==> src/rtl/seven_seg_scan.sv <==
// Scans a 16-bit hex value across four time-multiplexed digits for the seven_seg stage.
// New values are double-buffered and only take effect at a frame boundary, never mid-frame.
module seven_seg_scan #(
    parameter int         CLK_DIV  = 50000,
    parameter logic [3:0] ZERO_NIB = 4'h0
) (
    input  logic        clk,
    input  logic        rst,
    input  logic [15:0] value,
    input  logic        value_valid,
    input  logic        blank_lz,
    output logic [3:0]  display_value,
    output logic [1:0]  display_select,
    output logic        digit_en,
    output logic        load_ack,
    output logic        frame_done
);

    localparam int             PW        = (CLK_DIV > 1) ? $clog2(CLK_DIV) : 1;
    localparam logic [PW-1:0]  PRESC_MAX = PW'(CLK_DIV - 1);

    logic [PW-1:0] presc, presc_nxt;
    logic [1:0]    digit, digit_nxt;
    logic [15:0]   shadow, shadow_nxt;
    logic [15:0]   pending, pending_nxt;
    logic          pend_flag, pend_flag_nxt;
    logic [3:0]    display_value_nxt;
    logic          digit_en_nxt;
    logic          load_ack_nxt;
    logic          frame_done_nxt;
    logic          tick;
    logic          frame_wrap;

    function automatic logic [3:0] nibble_at(input logic [15:0] s, input logic [1:0] d);
        return s[{d, 2'b00} +: 4];
    endfunction

    // A digit is dark only when it and every more significant digit hold ZERO_NIB;
    // digit 0 always lights so a zero value still shows a single 0.
    function automatic logic lz_digit_en(input logic [15:0] s, input logic [1:0] d,
                                         input logic blank);
        logic upper_zero;
        upper_zero = 1'b1;
        for (int i = 0; i < 4; i++) begin
            if (i >= int'(d) && s[i*4 +: 4] != ZERO_NIB)
                upper_zero = 1'b0;
        end
        return !(blank && (d != 2'd0) && upper_zero);
    endfunction

    assign tick           = (presc == PRESC_MAX);
    assign frame_wrap     = tick && (digit == 2'd3);
    assign display_select = digit;

    always_comb begin
        presc_nxt         = presc;
        digit_nxt         = digit;
        shadow_nxt        = shadow;
        pending_nxt       = pending;
        pend_flag_nxt     = pend_flag;
        display_value_nxt = display_value;
        digit_en_nxt      = digit_en;
        load_ack_nxt      = 1'b0;
        frame_done_nxt    = 1'b0;

        if (tick) begin
            presc_nxt = '0;
            digit_nxt = digit + 2'd1;
        end else begin
            presc_nxt = presc + PW'(1);
        end

        // A strobe landing on the wrap edge bypasses the pending buffer entirely.
        if (frame_wrap) begin
            frame_done_nxt = 1'b1;
            if (value_valid) begin
                shadow_nxt    = value;
                pend_flag_nxt = 1'b0;
                load_ack_nxt  = 1'b1;
            end else if (pend_flag) begin
                shadow_nxt    = pending;
                pend_flag_nxt = 1'b0;
                load_ack_nxt  = 1'b1;
            end
        end else if (value_valid) begin
            pending_nxt   = value;
            pend_flag_nxt = 1'b1;
        end

        // Look ahead to the next digit/shadow so all display outputs move on one edge.
        if (tick) begin
            display_value_nxt = nibble_at(shadow_nxt, digit_nxt);
            digit_en_nxt      = lz_digit_en(shadow_nxt, digit_nxt, blank_lz);
        end
    end

    always_ff @(posedge clk) begin
        if (rst) begin
            presc         <= '0;
            digit         <= 2'd0;
            shadow        <= 16'h0000;
            pending       <= 16'h0000;
            pend_flag     <= 1'b0;
            display_value <= 4'h0;
            digit_en      <= 1'b1;
            load_ack      <= 1'b0;
            frame_done    <= 1'b0;
        end else begin
            presc         <= presc_nxt;
            digit         <= digit_nxt;
            shadow        <= shadow_nxt;
            pending       <= pending_nxt;
            pend_flag     <= pend_flag_nxt;
            display_value <= display_value_nxt;
            digit_en      <= digit_en_nxt;
            load_ack      <= load_ack_nxt;
            frame_done    <= frame_done_nxt;
        end
    end

endmodule

==> config.mk <==
export PLATFORM = asap7
export DESIGN_NAME = seven_seg_scan
export DESIGN_NICKNAME = d
export VERILOG_FILES = /design/src/rtl/seven_seg_scan.sv
export SDC_FILE = /design/constraint.sdc
export NUM_CORES = 1
export LEC_CHECK = 0
export BUFFER_PORTS_ARGS = -buffer_cell BUFx2_ASAP7_75t_R
export CAP_MARGIN = 20
export CORE_MARGIN = 1
export CORE_UTILIZATION = 40
export CORNER = TC
export CTS_CLUSTER_SIZE = 28
export DETAILED_ROUTE_END_ITERATION = 12
export PLACE_DENSITY = 0.58
export SLEW_MARGIN = 20
export SYNTH_ARGS = -nofsm -noshare
export SYNTH_HDL_FRONTEND = slang
export SYNTH_SLANG_ARGS = --single-unit
==> constraint.sdc <==
# times in ps, capacitances in fF
create_clock -name clk -period 549 [get_ports clk]
set_input_delay 27.45 -clock clk [delete_from_list [all_inputs] [get_ports clk]]
set_output_delay 27.45 -clock clk [all_outputs]
set_load 0.5 [all_outputs]
Word level (Yosys, flattened, before mapping)

Index checks and enable logic that the tools add are counted.

Divide/modulo/power cells: 0
Bitwise operators: 1
Shift-type cells: 1
Equal/unequal tests: 2
Muxes and demuxes: 12
Add/sub/neg operators: 2
Reduce and logical (&&, ||, !) cells: 16
$mul: 0
Order comparisons: 3

Operators with widths:

| kind                    | count |
|---|---|
| $mux W16                | 3 |
| $add A16 B1 Y16 const B | 1 |
| $eq A16 B16 Y1 const B  | 1 |
| $reduce_bool A4 Y1      | 4 |
| $shiftx A16 B5 Y4       | 1 |
| $mux W1                 | 8 |
| $logic_and A1 B1 Y1     | 6 |
| $reduce_or A2 Y1        | 3 |
| $ge A1 B2 Y1 const A    | 2 |
| $add A2 B1 Y2 const B   | 1 |
| $eq A2 B2 Y1 const B    | 1 |
| $ge A2 B2 Y1 const A    | 1 |
| $mux W2                 | 1 |
| $reduce_and A2 Y1       | 1 |
| $reduce_bool A2 Y1      | 1 |
| $logic_not A1 Y1        | 1 |
| $not A1 Y1              | 1 |

Word-level logic and storage cells: 46
RAM bits: 0
ROM bits: 0
Memories kept: 0
Bits in latches: 0
Output and inout port bits: 9
Bits in registers: 58

Longest topological paths before layout

Gate-level depths: netlist of the first run.

Depth in word-level cells: 12
Mapped depth: 10

Worst setup path after synthesis of the first run

OpenSTA, ideal clock, no wires.

Path kind: reg-to-reg
From: register presc[1]
To: register display_value[3]
Path slack: 177.1 ps
Required time: 529.1 ps
Data arrival time: 352.1 ps
Stages on the path, launching flop included: 10
Setup time: 19.9 ps
Clock period less this slack: 371.9 ps
Cells stage by stage: DFFHQNx1 > OR4x1 > OR5x1 > BUFx3 > BUFx4f > OR4x1 > OA221x2 > AND2x2 > AOI211x1 > OA31x2

Word-level cells in the longest chain between the ends: 4
Elaborated cells on any way between the ends: 5
Those cells by class: eq/ne: 1; shift: 1; mux: 2; reduce/logical: 1

RTL lines:

| element                | RTL line | text |
|---|---|---|
| start, declared        | 22       | `logic [PW-1:0] presc, presc_nxt;` |
| start signal, assigned | 109      | `presc <= presc_nxt;` |
| $eq A16 B16 Y1 *       | 51       | `assign tick = (presc == PRESC_MAX);` |
| $logic_and A1 B1 Y1    | 52       | `assign frame_wrap = tick && (digit == 2'd3);` |
| $mux W16               | 74       | `if (frame_wrap) begin` |
| $shiftx A16 B5 Y4      | 35       | `return s[{d, 2'b00} +: 4];` |
| end signal, assigned   | 114      | `display_value <= display_value_nxt;` |
| end, declared          | 12       | `output logic [3:0] display_value,` |

Every way passes the cells marked *; elsewhere a longest branch is shown, timed or not.
A chain may end at the register's enable or synchronous reset.

Final worst setup path of the first run

From: register presc[0]
To: register pending[6]

Word-level cells in the longest chain between the ends: 4

RTL lines:

| element                     | RTL line | text |
|---|---|---|
| $eq A16 B16 Y1              | 51       |  |
| $logic_and A1 B1 Y1         | 52       |  |
| $not A1 Y1 (no line)        | n/a      |  |
| $reduce_and A2 Y1 (no line) | n/a      |  |
| end signal, assigned        | 112      | `pending <= pending_nxt;` |
| end, declared               | 25       | `logic [15:0] pending, pending_nxt;` |

No other way between the ends.

==> metrics, run 1 <==
Mapped Cells=336; Starting Density=40.97%; Clk pin slew, worst setup/hold paths=31 ps; register share of total power=47.4%; full die area=155.4 um^2; clock share of power=46.1%; WHS=7.014 ps; final setup fails=0; post-route cell area=49.88 um^2; CP endpoint kind=flip-flop; DRC=0; Setup TNS=0 ps; sequential cell area=16.91 um^2; part of the power in combinational logic=6.5%; Hold Vio Cnt, Final=0; first-pass GRT wire length=1266 um; max-slew violations=0; YS warnings=1; Max Fclk=2.243 GHz; total routed wirelength=772 um; GRT overflow=0; Nets=390; hpwl dp=552.3 um; register area share after synthesis=38.60%; via-per-instance ratio=6.430; DR WL/cell=1.712 um; CP Data Required Time=608 ps; crit-path cells=OR4x1 -> OR5x1 -> NOR3x1 -> OR2x2 -> BUFx3 -> NAND2x1 -> OA211x2; H-tree levels=3; Worst-Margin Slew=205.0 ps; relative max-transition margin=35.94%; Synth Cell Area=43.81 um^2; placed cell areas=46.38 um^2; Die X=12.47 um; VDD IR-drop max=3349 uV; vias in the first global route=2766; delay of the slowest critical-path stage=103 ps; Total Power=0.0002756 W; Net Sw Power=0.00005882 W; Cell Pwr Density=5526 nW/um^2; CTS tree=done; largest net degree at the start of global routing=33; Tcrit/Tclk final=81.19%; num rows=38; crit path launch type=flip-flop; Clock Skew=5.767 ps; Pre-Repair DR Iteration Count=4; CP Max Fanout=15; Setup Crit Path Kind=reg2reg; syn_area_per_cell=0.1304 um^2; Multi-input gate area=23.07 um^2; unrepaired setup endpoints after global routing=no; postcts setup bufs=0; synthesis-to-layout area growth=13.84%; GRT Util Overall=6.530%; Fill cells=537; die height=12.47 um; Net Sw Frac=21.34%; synthesis-stage register bit count=58; clk root buf=BUFx2; P_int=0.0002168 W; Hold WC Path Type=in2reg; CP arrival=504 ps; Mapped Nets=356; number of port buffers=28; 1st-iter DRT viols=116; Vias=2900; Worst-Skew Late Latency=63 ps; routability cong.=0.5265; Post-DRT Antenna Nets=0; Synth cell types=33; number of max-cap violations=0; CTS max path bufs=2; CTS Sinks=58; Lkg Pwr=42.97 nW; ANT cells=0; min Tclk post-route=445.7 ps; status=finished clean; Critical-path top delay cell=OR5x1; TritonCTS Buffers=9; I/O pin total=29; core area=106.9 um^2; layout cell share with drive strength beyond 1=33.33%
metal layers:
layer	global-route usage, %	wire length (um)
M2	15.45	350
M3	11.74	344
M4	2.408	51
M5	2.626	25
M6	0	0
M7	0	0
registers in the layout (all words and copies together) (netlist names):
signal / count
shadow: 16
digit_en: 1
display_value: 4
pend_flag: 1
presc: 16
load_ack: 1
pending: 16
frame_done: 1
display_select: 2
power by group through the flow:
stage,Clock (W),Sequential [W],Combinational (W)
2_1_floorplan,0,0.000135,0.0000140
3_3_place_gp,0,0.000136,0.0000162
3_5_place_dp,0,0.000136,0.0000162
4_1_cts,0.000129,0.000131,0.0000182
5_1_grt,0.000133,0.000131,0.0000191
6_report,0.000127,0.000131,0.0000180
final timing paths:
kind,startpoint,to,slack [ps],depth (start not counted)
max,presc[0],pending[6],103,7
max reg2reg,presc[0],pending[6],103,7
min reg2reg,digit_en,digit_en,55,1
min,rst,shadow[2],7,2
cells in the final DEF, fill, tap and decap left out:
cell and instances:
BUFx10 3, NOR3x1 2, AND5x1 2, BUFx3 2, AO21x1 5, AO221x1 2
AO31x2 1, OR3x1 10, AND2x2 12, XOR2x2 1, AOI211x1 3, NAND2x1 43
AND3x1 19, AO32x1 1, AOI21x1 2, XNOR2x1 1, OAI21x1 2, OA211x2 21
XNOR2x2 2, NOR2x1 16, OR2x2 9, AND4x1 4, OA31x2 7, DFFHQNx1 58
BUFx4f 1, INVx1 45, BUFx2 54, OR4x1 8, OR5x1 6, OA21x2 6
BUFx24 2, AOI22x1 3, AO22x1 18, OA221x2 4
cell usage after synthesis, drive strengths merged:
library cell / count / area, um^2
OR5: 6 / 0.6998
OR2: 9 / 0.7873
DFFHQN: 58 / 16.91
BUF: 23 / 1.866
AO22: 18 / 2.362
OA21: 6 / 0.6124
XOR2: 1 / 0.1604
OR3: 10 / 0.8748
AOI22: 3 / 0.4374
AO31: 1 / 0.2333
OA211: 21 / 2.449
AO221: 2 / 0.2916
OA221: 4 / 0.9331
NOR2: 16 / 1.400
NAND2: 43 / 3.762
INV: 45 / 1.968
NOR3: 2 / 0.3208
OR4: 8 / 0.8165
OAI21: 2 / 0.2333
AO32: 1 / 0.1166
AND2: 12 / 1.050
XNOR2: 3 / 0.4957
AND3: 19 / 1.662
AOI211: 3 / 0.5249
AOI21: 2 / 0.2333
OA31: 7 / 1.531
AND5: 2 / 0.2333
AND4: 4 / 0.4082
AO21: 5 / 0.4374
worst max-delay path: cells and delay by family (launching register included):
kind,cells,cell delay (ps)
flops,1,79
buf+inv,1,40
simple gates,5,278
compound gates,1,36
repair_timing:
action | 4_1_cts | 5_1_grt
hold buffers | 16 | 0
resized for setup | 0 | 0
hold endpoints to repair | 16 | 0
logic make-up (layout without fill, tap and decap cells):
family	after synthesis	count (layout)	share of synthesized area, %
AND/OR/NAND/NOR	131	131	27.42
buffers and inverters	68	107	8.752
XOR/XNOR	4	4	1.498
AO/OA/AOI/OAI	75	75	23.73
flip-flops	58	58	38.60
per-stage QoR:
stage / util, % / worst slack (ps) / std cells
after CTS: 46.65 / 105.1 / 451
after detailed placement: 43.37 / 108.0 / 419
after floorplan: - / 177.1 / 336
final: 46.65 / 103.3 / 451
after global placement: 43.37 / 113.3 / 419
after global routing: 46.65 / 88.18 / 451
final cells by class:
type / count / share of cell area (%)
multi-input combinational: 210 / 46.24
sequential: 58 / 33.91
timing repair buffer: 46 / 6.782
clock buffer: 16 / 4.677
tap: 76 / 4.443
inverter: 45 / 3.946
No activity file was read; power rests on OpenSTA's default activity.
==> inputs of run 2 (changes only) <==
clock period = 420 ps   (was 549 ps; I/O delays follow)
==> metrics, run 2 (same netlist as run 1, synthesis figures left out) <==
CP arrival=447 ps; via-per-instance ratio=6.325; Worst-Skew Late Latency=64 ps; relative max-transition margin=55.60%; Hold WC Path Type=in2reg; GRT overflow=0; 1st-iter DRT viols=79; layout cell share with drive strength beyond 1=37.66%; Post-DRT Antenna Nets=0; Lkg Pwr=45.39 nW; Hold EP=load_ack; vias in the first global route=2903; WHS=4.525 ps; CP Depth=8; TritonCTS Buffers=9; Setup TNS=0 ps; number of port buffers=28; largest net degree at the start of global routing=23; ANT cells=0; Worst-Margin Slew=142.1 ps; crit path launch=presc[3]; CTS Sinks=58; DRC=0; hpwl dp=578.4 um; GRT Util Overall=6.876%; worst hold path stage count=4; crit path buf inv count=1; delay-heaviest family, CP=simple AND/OR/NAND/NOR gates; die height=12.47 um; Reg2Reg Depth=8; Max Fclk=2.500 GHz; Critical-path top delay cell=DFFHQNx1; clk root buf=BUFx2; core area=106.9 um^2; Cell Pwr Density=6871 nW/um^2; routability cong.=0.5592; Largest regs=pending: 16 flops, presc: 16 flops, shadow: 16 flops; Die X=12.47 um; most frequent cells in the layout=BUFx2 (70), DFFHQNx1 (58), INVx1 (45), NAND2x1 (43), OA211x2 (21); CTS tree=done; number of max-cap violations=0; status=finished clean; hold_sp=value_valid; crit path launch type=flip-flop; postcts setup bufs=0; Clock Skew=6.101 ps; FF-to-FF setup slack=20 ps; CTS max path bufs=2; unrepaired setup endpoints after global routing=no; max-slew violations=0; Starting Density=40.97%; I/O pin total=29; synthesis-to-layout area growth=18.27%; Nets=416; Tcrit/Tclk final=95.22%; DR WL/cell=1.673 um; Setup Crit Path Kind=reg2reg; num rows=38; CP Data Required Time=467 ps; H-tree levels=3; full die area=155.4 um^2; VDD IR-drop max=2991 uV; RR Endpoint=digit_en; CP Max Fanout=13; commonest non-fill, non-tap cell in the layout=BUFx2; total routed wirelength=798 um; Vias=3017; min Tclk post-route=399.9 ps; Hold Vio Cnt, Final=0; Clk pin slew, worst setup/hold paths=32 ps; final setup fails=0; delay of the slowest critical-path stage=68 ps; CP endpoint kind=flip-flop; Pre-Repair DR Iteration Count=4; first-pass GRT wire length=1348 um; crit-path cells=OR4x1 -> OR5x1 -> BUFx3 -> OR5x1 -> AO21x1 -> OA211x2 -> AO32x1 -> AOI22x1; worst r2r src=presc[3]; Worst path most repeated cell=OR5x1
-- run 2: changes by cell type in the layout (fill, tap and decap cells not counted) --
| cell | before | now |
|---|---|---|
| BUFx2 | 54 | 70 |
| BUFx3 | 2 | 10 |
| INVx3 | 0 | 2 |
| BUFx10 | 3 | 2 |
| BUFx4f | 1 | 0 |
| BUFx6f | 0 | 1 |
| INVx5 | 0 | 1 |
-- run 2: report_power, final --
part	leakage, nW	internal [W]	switching (W)
registers	12.8	0.000166	0.00000288
logic	29.6	0.0000158	0.0000137
clock network	2.94	0.0000917	0.0000658
-- run 2: what timing repair did --
item,4_1_cts,5_1_grt
hold endpoints to repair,28,5
resized for setup,0,0
hold buffers,28,5
-- run 2: how the worst max path moves through the flow --
stage / endpoint / slack, ps
final: digit_en / 20
after global routing: digit_en / 11
after CTS: digit_en / 19
after detailed placement: digit_en / 26
after global placement: digit_en / 30
after floorplan: display_value[3] / 48
-- run 2: final cells by class --
class | instances | area, um^2
Inverter | 45 | 1.968
Timing Repair Buffer | 72 | 5.468
Fill cell | 539 | 55.11
Clock inverter | 3 | 0.2479
Multi-Input combinational cell | 210 | 23.07
Clock buffer | 13 | 1.939
Tap cell | 76 | 2.216
Sequential cell | 58 | 16.91
-- run 2: per-layer routing --
layer / wire length, um / GRT usage, % / up-vias
M5: 31 / 2.870 / 0
M2: 351 / 16.08 / 1599
M6: 0 / 0 / 0
M4: 62 / 3.010 / 30
M3: 353 / 12.08 / 106
M7: 0 / 0 / -
M1: - / - / 1282
-- run 2: tightest hold or removal path, stage by stage --
cell,delay (ps)
BUFx2,17
INVx1,15
NAND2x1,13
AND2x2,21
-- run 2: stage by stage --
stage | power (W) | instances | utilization (%) | worst slack (ps) | cell area (um^2)
after global placement | 0.0002007 | 428 | 44.16 | 30.02 | 47.22
after detailed placement | 0.0002007 | 428 | 44.16 | 25.73 | 47.22
after floorplan | 0.0001946 | 336 | - | 48.06 | 43.81
after CTS | 0.0003576 | 472 | 48.12 | 19.50 | 51.45
final | 0.0003561 | 477 | 48.46 | 20.07 | 51.82
after global routing | 0.0003652 | 477 | 48.46 | 11.46 | 51.82
